**src/rtl/wb_regfile_if.sv**
```systemverilog
// Writeback-stage bus for wb_regfile: MEM/WB pipeline inputs, decode read
// ports, and the commit/retire trace outputs.
interface wb_regfile_if #(
  parameter int DSIZE = 16,
  parameter int ASIZE = 4,
  parameter int ISIZE = 16
);
  logic [DSIZE-1:0] readData_wb;
  logic [DSIZE-1:0] alu_wb;
  logic [ASIZE-1:0] waddr_wb;
  logic             wen_wb;
  logic             memtoReg_wb;
  logic             jal_wb;
  logic [ISIZE-1:0] pc_wb;
  logic [ASIZE-1:0] raddr1;
  logic [ASIZE-1:0] raddr2;
  logic [DSIZE-1:0] rdata1;
  logic [DSIZE-1:0] rdata2;
  logic [DSIZE-1:0] wb_data;
  logic             commit_valid;
  logic [ASIZE-1:0] commit_addr;
  logic [DSIZE-1:0] commit_data;
  logic [15:0]      retire_count;

  modport master (
    output readData_wb, alu_wb, waddr_wb, wen_wb, memtoReg_wb, jal_wb, pc_wb,
           raddr1, raddr2,
    input  rdata1, rdata2, wb_data, commit_valid, commit_addr, commit_data,
           retire_count
  );

  modport slave (
    input  readData_wb, alu_wb, waddr_wb, wen_wb, memtoReg_wb, jal_wb, pc_wb,
           raddr1, raddr2,
    output rdata1, rdata2, wb_data, commit_valid, commit_addr, commit_data,
           retire_count
  );
endinterface

```
**src/rtl/wb_regfile.sv**
```systemverilog
// Writeback stage and register file: source select, write-through read ports,
// and a commit trace with a wrapping retire counter.
module wb_regfile #(
  parameter int DSIZE = 16,
  parameter int ASIZE = 4,
  parameter int ISIZE = 16
) (
  input  logic       clk,
  input  logic       rst,
  wb_regfile_if.slave bus
);

  localparam int unsigned NREG = 1 << ASIZE;

  logic [DSIZE-1:0] regs [NREG];
  logic [DSIZE-1:0] link_val;
  logic [DSIZE-1:0] sel_data;
  logic             accept;
  logic             commit_valid_q;
  logic [ASIZE-1:0] commit_addr_q;
  logic [DSIZE-1:0] commit_data_q;
  logic [15:0]      retire_q;

  always_comb begin
    link_val = '0;
    link_val[ISIZE-1:0] = bus.pc_wb;
  end

  always_comb begin
    sel_data = bus.alu_wb;
    if (bus.jal_wb)
      sel_data = link_val;
    else if (bus.memtoReg_wb)
      sel_data = bus.readData_wb;
  end

  // Reset gates acceptance, so it also suppresses the read bypass.
  assign accept = bus.wen_wb && (bus.waddr_wb != '0) && !rst;

  always_comb begin
    bus.rdata1 = (bus.raddr1 == '0) ? '0 : regs[bus.raddr1];
    if (accept && (bus.raddr1 == bus.waddr_wb))
      bus.rdata1 = sel_data;
  end

  always_comb begin
    bus.rdata2 = (bus.raddr2 == '0) ? '0 : regs[bus.raddr2];
    if (accept && (bus.raddr2 == bus.waddr_wb))
      bus.rdata2 = sel_data;
  end

  always_ff @(posedge clk) begin
    if (rst) begin
      for (int unsigned i = 0; i < NREG; i++)
        regs[i] <= '0;
      commit_valid_q <= 1'b0;
      commit_addr_q  <= '0;
      commit_data_q  <= '0;
      retire_q       <= '0;
    end else begin
      commit_valid_q <= accept;
      if (accept) begin
        regs[bus.waddr_wb] <= sel_data;
        commit_addr_q      <= bus.waddr_wb;
        commit_data_q      <= sel_data;
        retire_q           <= retire_q + 16'd1;
      end
    end
  end

  assign bus.wb_data      = sel_data;
  assign bus.commit_valid = commit_valid_q;
  assign bus.commit_addr  = commit_addr_q;
  assign bus.commit_data  = commit_data_q;
  assign bus.retire_count = retire_q;

endmodule

```
**src/flat_wrapper.sv**
```systemverilog
// flat-port wrapper written by rule: the top's interface ports become plain ports
module wb_regfile_flat 
#(
  parameter int DSIZE = 16,
  parameter int ASIZE = 4,
  parameter int ISIZE = 16
)
  (clk, rst, bus_readData_wb, bus_alu_wb, bus_waddr_wb, bus_wen_wb, bus_memtoReg_wb, bus_jal_wb, bus_pc_wb, bus_raddr1, bus_raddr2, bus_rdata1, bus_rdata2, bus_wb_data, bus_commit_valid, bus_commit_addr, bus_commit_data, bus_retire_count);
  wb_regfile_if #(.DSIZE(DSIZE), .ASIZE(ASIZE), .ISIZE(ISIZE)) bus_i ();
  input  logic clk;
  input  logic rst;
  input wire logic [$bits(bus_i.readData_wb)-1:0] bus_readData_wb;
  input wire logic [$bits(bus_i.alu_wb)-1:0] bus_alu_wb;
  input wire logic [$bits(bus_i.waddr_wb)-1:0] bus_waddr_wb;
  input wire logic [$bits(bus_i.wen_wb)-1:0] bus_wen_wb;
  input wire logic [$bits(bus_i.memtoReg_wb)-1:0] bus_memtoReg_wb;
  input wire logic [$bits(bus_i.jal_wb)-1:0] bus_jal_wb;
  input wire logic [$bits(bus_i.pc_wb)-1:0] bus_pc_wb;
  input wire logic [$bits(bus_i.raddr1)-1:0] bus_raddr1;
  input wire logic [$bits(bus_i.raddr2)-1:0] bus_raddr2;
  output wire logic [$bits(bus_i.rdata1)-1:0] bus_rdata1;
  output wire logic [$bits(bus_i.rdata2)-1:0] bus_rdata2;
  output wire logic [$bits(bus_i.wb_data)-1:0] bus_wb_data;
  output wire logic [$bits(bus_i.commit_valid)-1:0] bus_commit_valid;
  output wire logic [$bits(bus_i.commit_addr)-1:0] bus_commit_addr;
  output wire logic [$bits(bus_i.commit_data)-1:0] bus_commit_data;
  output wire logic [$bits(bus_i.retire_count)-1:0] bus_retire_count;
  assign bus_i.readData_wb = bus_readData_wb;
  assign bus_i.alu_wb = bus_alu_wb;
  assign bus_i.waddr_wb = bus_waddr_wb;
  assign bus_i.wen_wb = bus_wen_wb;
  assign bus_i.memtoReg_wb = bus_memtoReg_wb;
  assign bus_i.jal_wb = bus_jal_wb;
  assign bus_i.pc_wb = bus_pc_wb;
  assign bus_i.raddr1 = bus_raddr1;
  assign bus_i.raddr2 = bus_raddr2;
  assign bus_rdata1 = bus_i.rdata1;
  assign bus_rdata2 = bus_i.rdata2;
  assign bus_wb_data = bus_i.wb_data;
  assign bus_commit_valid = bus_i.commit_valid;
  assign bus_commit_addr = bus_i.commit_addr;
  assign bus_commit_data = bus_i.commit_data;
  assign bus_retire_count = bus_i.retire_count;
  wb_regfile #(.DSIZE(DSIZE), .ASIZE(ASIZE), .ISIZE(ISIZE)) u_core (.clk(clk), .rst(rst), .bus(bus_i));
endmodule
```
**config.mk**
```make
export PLATFORM = asap7
export DESIGN_NAME = wb_regfile_flat
export DESIGN_NICKNAME = d
export VERILOG_FILES = /design/src/rtl/wb_regfile_if.sv /design/src/rtl/wb_regfile.sv /design/src/flat_wrapper.sv
export SDC_FILE = /design/constraint.sdc
export NUM_CORES = 1
export LEC_CHECK = 0
export BUFFER_PORTS_ARGS = -buffer_cell BUFx2_ASAP7_75t_R
export CORE_UTILIZATION = 40
export CORNER = TC
export DETAILED_ROUTE_END_ITERATION = 12
export GPL_TIMING_DRIVEN = 0
export PLACE_DENSITY_LB_ADDON = 0.12
export SLEW_MARGIN = 15
export SYNTH_ARGS = -nofsm -noshare
export SYNTH_HDL_FRONTEND = slang
export SYNTH_SLANG_ARGS = --single-unit
```
**constraint.sdc**
```tcl
# times in ps, capacitances in fF
create_clock -name clk -period 1455 [get_ports clk]
set_input_delay 436.5 -clock clk [delete_from_list [all_inputs] [get_ports clk]]
set_output_delay 436.5 -clock clk [all_outputs]
set_load 1 [all_outputs]
```
# Word-level counts from Yosys, hierarchy flattened
# Memory sizes are Yosys's and may differ from the RTL's.
# Index checks and enable logic that the tools add are counted.
[op_classes]
add_sub_neg = 1
multipliers = 0
div_mod_pow = 0
n_lt_le_gt_ge = 0
eq_ne = 2
shifts = 0
mux = 14
bitwise = 0
reduce_logical = 9
[ops]
columns = ["op", "count"]
rows = [
  ["$mux W16", 7],
  ["$add A16 B1 Y16 const B", 1],
  ["$reduce_or A16 Y1", 1],
  ["$eq A4 B4 Y1", 2],
  ["$logic_not A4 Y1", 2],
  ["$mux W1", 6],
  ["$logic_and A1 B1 Y1", 4],
  ["$mux W4", 1],
  ["$reduce_bool A4 Y1", 1],
  ["$logic_not A1 Y1", 1],
]
[totals]
register_bits = 37
latch_bits = 0
mem_bits_rw = 256
romBits = 0
in_bits = 65
out_inout_bits = 85
wordCells = 31
mem_count = 1
[mem_list]
columns = ["name", "words", "width", "rd", "rd_ports_with_merged_regs", "write_ports", "line", "source"]
rows = [
  ["u_core.regs", 16, 16, 2, 0, 16, "wb_regfile.sv:15", "logic [DSIZE-1:0] regs [NREG];"],
]

# Depth between registers and ports, before layout
[depth]
depth_word = 8
ltp_mapped = 9
depth_no_buf = 6

# Least setup slack after synthesis
# No wires, ideal clock.
[synth_timing]
path_kind = "input to output"
startpoint = "input port bus_waddr_wb[3]"
endpoint = "output port bus_rdata1[14]"
arrival_time_ps = 642.6
required_ps = 1018.5
setup_slack_ps = 375.9
stages = 7
path_buffers = 2
path_cell_list = "BUFx3 > OR4x2 > NAND3x2 > NOR2x2 > BUFx3 > AO32x1 > AO21x2"
[synth_via]
elab_chain_len = 5
elab_cells_between_ends = 6
classes_between = "eq/ne: 1; mux: 1; reduce/logical: 4"
[synth_lines]
columns = ["element", "line", "source"]
rows = [
  ["from (decl)", "flat_wrapper.sv:14", "input wire logic [$bits(bus_i.waddr_wb)-1:0] bus_waddr_wb;"],
  ["$reduce_bool A4 Y1", "wb_regfile.sv:38", "assign accept = bus.wen_wb && (bus.waddr_wb != '0) && !rst;"],
  ["$logic_and A1 B1 Y1 (2 in series)", "wb_regfile.sv:38", ""],
  ["$logic_and A1 B1 Y1 *", "wb_regfile.sv:42", "if (accept && (bus.raddr1 == bus.waddr_wb))"],
  ["$mux W16 *", "wb_regfile.sv:42", ""],
  ["to (decl)", "flat_wrapper.sv:21", "output wire logic [$bits(bus_i.rdata1)-1:0] bus_rdata1;"],
]
# Every way passes the cells marked *; elsewhere a longest branch is shown, timed or not.

# Worst setup path after layout
[layout_timing]
startpoint = "input port bus_raddr2[1]"
endpoint = "output port bus_rdata2[5]"
[layout_via]
elab_chain_len = 3
elab_cells_between_ends = 6
classes_between = "eq/ne: 1; mux: 2; reduce/logical: 2; memory: 1"
[layout_lines]
columns = ["element", "line", "source"]
rows = [
  ["from (decl)", "flat_wrapper.sv:20", "input wire logic [$bits(bus_i.raddr2)-1:0] bus_raddr2;"],
  ["$mem_v2 Z16 W16 (tied with other cells)", "n/a", ""],
  ["$mux W16 / $logic_and A1 B1 Y1 (equally long branches)", "wb_regfile.sv:47, wb_regfile.sv:48", ""],
  ["$mux W16 *", "wb_regfile.sv:48", "if (accept && (bus.raddr2 == bus.waddr_wb))"],
  ["to (decl)", "flat_wrapper.sv:22", "output wire logic [$bits(bus_i.rdata2)-1:0] bus_rdata2;"],
]
# Marks and branches as above.

==> results.toml <==
[status]
status = "complete, no violations"

[clocking]
cts_tree = "built"
cts_bufs_inserted = 18
htreeDepth = 1
clkSinkCount = 277
worstSkewPairLatency_ps = 90
holdBufCountCts = 0
cts_resized = 0
post_cts.repair.setup_buffers = 0
root_buffer = "BUFx8_ASAP7_75t_R"
clockBufferDepth = 3
clk_pin_slew_worst_paths_ps = 16

[pwr]
power.share.combinational_pct = 20.7
p_int_mw = 0.390
power_density_nw_per_um2 = 2030
netSwitchingFraction_pct = 29.5
clockPowerShare_pct = 36.6
switchingPower_mw = 0.164
irDropWorstVdd_mv = 1.07
pwr-share-seq_pct = 42.7
static-leakage-power_nw = 260

[setup_path]
crit_required_ps = 1019
critical_path_peak_fanout = 10
r2r_end = "u_core.bus.retire_count[14]"
worst_setup_path_start_kind = "input port"
worstSetupEndpointType = "output port"
arrival_ps = 736
critical_path.reg2reg.startpoint = "u_core.bus.retire_count[2]"
reg2regPathDepth = 6
critical_path_class = "in -> out"
regToRegSetupSlack_ps = 1162

[timing]
worst_slew_pin_slew_ps = 163
setup_viol_count_final = 0
period_share_pct = 80.6
tns_ps = 0
grt_setup_unrepaired = "false"
report.final.slew_viol_count = 0
timing.final.crit_period_ps = 1172
achievable-frequency_mhz = 853
final_hold_viol_count = 0
finalClockSkew_ps = 4.41
maxSlewHeadroom_pct = 49.0

[route]
dr.first_iter.drc_count = 701
detail-route-antenna-nets = 0
m2_length_um = 3380
dr_wl_m3_um = 4610
drt_wirelength_um = 9800
post-route-drc-count = 0
avgRoutedWirePerCell_um = 4.06
m4RoutedLength_um = 1460
num_vias = 22300
routed_via_count_divided_by_cell_count = 9.23
drtPass1Iterations = 4

[global_route]
grt_pass1_wl_um = 13100
grt_remaining_overflow = 0
grt_use_total_pct = 15.5
grt_start_max_net_pins = 25
grt_pass1_vias = 18400

[cells_and_area]
area_growth_from_synthesis_to_final_layout_pct = 9.76
final-instance-count-excl-fill = 2415
antenna_cells_inserted = 0
drive_above_1_share_pct = 39.7
number_of_filler_instances_in_the_final_layout = 3200
finish.net_count = 2284

[floorplanning]
core_um2 = 618
ios = 150
die_h_um = 26.9
initial_util_pct = 40.2
std_cell_rows = 92
dieArea_um2 = 725
chipWidth_um = 26.9

[place]
gp_routability_congestion = 0.685
numPortBuffers = 140
detailed_place_hpwl_um = 7380
numPlacedInstances = 2383

[yosys]
cells_after_synth = 2059
synth_warnings = 1
synth.ff_latch_count = 277
synth_area_leader_cell = "DFFHQNx1_ASAP7_75t_R"
avgSynthCellArea_um2 = 0.121
synthDistinctLibCells = 44
syn-num-nets = 2124
synth_seq_area_share_pct = 32.5
ys.flop_type = "DFFHQNx1_ASAP7_75t_R"
synth_area_um2 = 249
post_synth_main_area_contributors = "DFFHQNx1_ASAP7_75t_R, OAI21x1_ASAP7_75t_R, OA211x2_ASAP7_75t_R, NAND2x1_ASAP7_75t_R, OA21x2_ASAP7_75t_R"
async_reset_ff_share_pct = 0
synth.top_cell.area_share_pct = 32.5

[min_path]
hold_path.class = "reg -> reg"
min_to = "u_core.regs[12][4]"
holdCritStartpoint = "u_core.regs[12][4]"
min_path_cells = 2

[run]
timing.max_cap.violations = 0
## cell families (layout without fill, tap and decap cells)
kind of cell              Yosys count  after routing  share of synthesized area, %
AOI/OAI and AO/OA                 790            790                          35.4
buffers and inverters             420            592                          11.2
xor gates and xnor gates           13             13                         0.844
DFF                               277            277                          32.5
and+or+nand+nor                   559            559                          20.1
## cells in the final DEF (no fill, tap or decap), drive strengths merged, types with 4 or more instances in the layout
cell	n
AND2	57
AND3	7
AND4	5
AO21	86
AO22	4
AO221	14
AO32	83
AO33	8
AOI21	16
BUF	375
DFFHQN	277
INV	214
NAND2	247
NOR2	13
OA21	190
OA211	190
OA33	5
OAI21	191
OR2	6
OR3	205
OR4	11
OR5	7
XNOR2	9
XOR2	4
## sequential cells by signal, indices dropped and copies added (netlist names)
signal and flops:
u_core.bus.commit_data 16, u_core.bus.commit_valid 1, u_core.bus.commit_addr 4, u_core.regs 240
u_core.bus.retire_count 16
## how the worst max path moves through the flow
stage | start | end | slack (ps) | depth (start not counted)
floorplan | bus_waddr_wb[3] | bus_rdata1[14] | 376 | 7
global placement | bus_raddr2[1] | bus_rdata2[5] | 292 | 9
detailed placement | bus_raddr2[1] | bus_rdata2[4] | 293 | 9
CTS | bus_raddr2[1] | bus_rdata2[4] | 293 | 9
global route | bus_raddr2[1] | bus_rdata2[8] | 281 | 9
finish | bus_raddr2[1] | bus_rdata2[5] | 283 | 9
## per-layer routing
metal | global-route usage (%) | vias to the layer above | part of all wire [%]
M2 | 33.9 | 12200 | 34
M7 | 0.130 | - | 0.12
M3 | 31.2 | 2158 | 47
M4 | 7.04 | 313 | 15
M5 | 3.09 | 20 | 3.3
M6 | 0 | 4 | 0.092
M1 | - | 7571 | -
## final cells by class
type | instances | area [um^2] | area share [%]
clock inverters | 9 | 1.53 | 0.561
repair buffers | 140 | 10.2 | 3.74
well taps | 184 | 5.37 | 1.97
multi-input cells | 1362 | 140 | 51.3
flip-flops and latches | 277 | 80.8 | 29.6
clock buffers | 23 | 7.17 | 2.63
inverters | 208 | 9.29 | 3.40
plain buffers | 212 | 18.5 | 6.78
## power groups by stage
stage | Combinational, mW | Clock [mW] | Sequential (mW)
after floorplan | 0.0797 | 0 | 0.244
after global placement | 0.112 | 0 | 0.245
after detailed placement | 0.112 | 0 | 0.245
after CTS | 0.112 | 0.203 | 0.237
after global routing | 0.117 | 0.210 | 0.236
final | 0.114 | 0.203 | 0.237
## cell usage after synthesis (7+ instances only)
master,n
NAND2x1_ASAP7_75t_R,245
XNOR2x2_ASAP7_75t_R,8
OR3x1_ASAP7_75t_R,205
BUFx3_ASAP7_75t_R,55
OA21x2_ASAP7_75t_R,190
INVx1_ASAP7_75t_R,198
OAI21x1_ASAP7_75t_R,191
INVx2_ASAP7_75t_R,8
AO221x1_ASAP7_75t_R,14
AND2x2_ASAP7_75t_R,54
DFFHQNx1_ASAP7_75t_R,277
AO21x2_ASAP7_75t_R,10
AO33x2_ASAP7_75t_R,8
OA211x2_ASAP7_75t_R,190
AOI21x1_ASAP7_75t_R,16
AO21x1_ASAP7_75t_R,76
OR4x1_ASAP7_75t_R,7
AND3x1_ASAP7_75t_R,7
BUFx6f_ASAP7_75t_R,22
BUFx2_ASAP7_75t_R,127
AO32x1_ASAP7_75t_R,81
NOR2x1_ASAP7_75t_R,12
## critical path: stages
cell and delay [ps]:
BUFx2_ASAP7_75t_R 23, BUFx4f_ASAP7_75t_R 29, BUFx4f_ASAP7_75t_R 31, BUFx2_ASAP7_75t_R 40, OA211x2_ASAP7_75t_R 46, OR3x1_ASAP7_75t_R 33, AO21x1_ASAP7_75t_R 30, AO32x1_ASAP7_75t_R 36
BUFx2_ASAP7_75t_R 21
## through the flow
| stage | area [um^2] | hold WS (ps) | power (mW) | worst slack (ps) | util (%) |
|---|---|---|---|---|---|
| 2_1_floorplan | 249 | 60.1 | 0.324 | 376 | - |
| 3_3_place_gp | 264 | 62.8 | 0.356 | 292 | 42.7 |
| 3_5_place_dp | 264 | 62.5 | 0.357 | 293 | 42.7 |
| 4_1_cts | 273 | 63.1 | 0.552 | 293 | 44.1 |
| 5_1_grt | 273 | 64.3 | 0.563 | 281 | 44.1 |
| 6_report | 273 | 62.9 | 0.554 | 283 | 44.1 |
(Power assumes the default switching activity.)
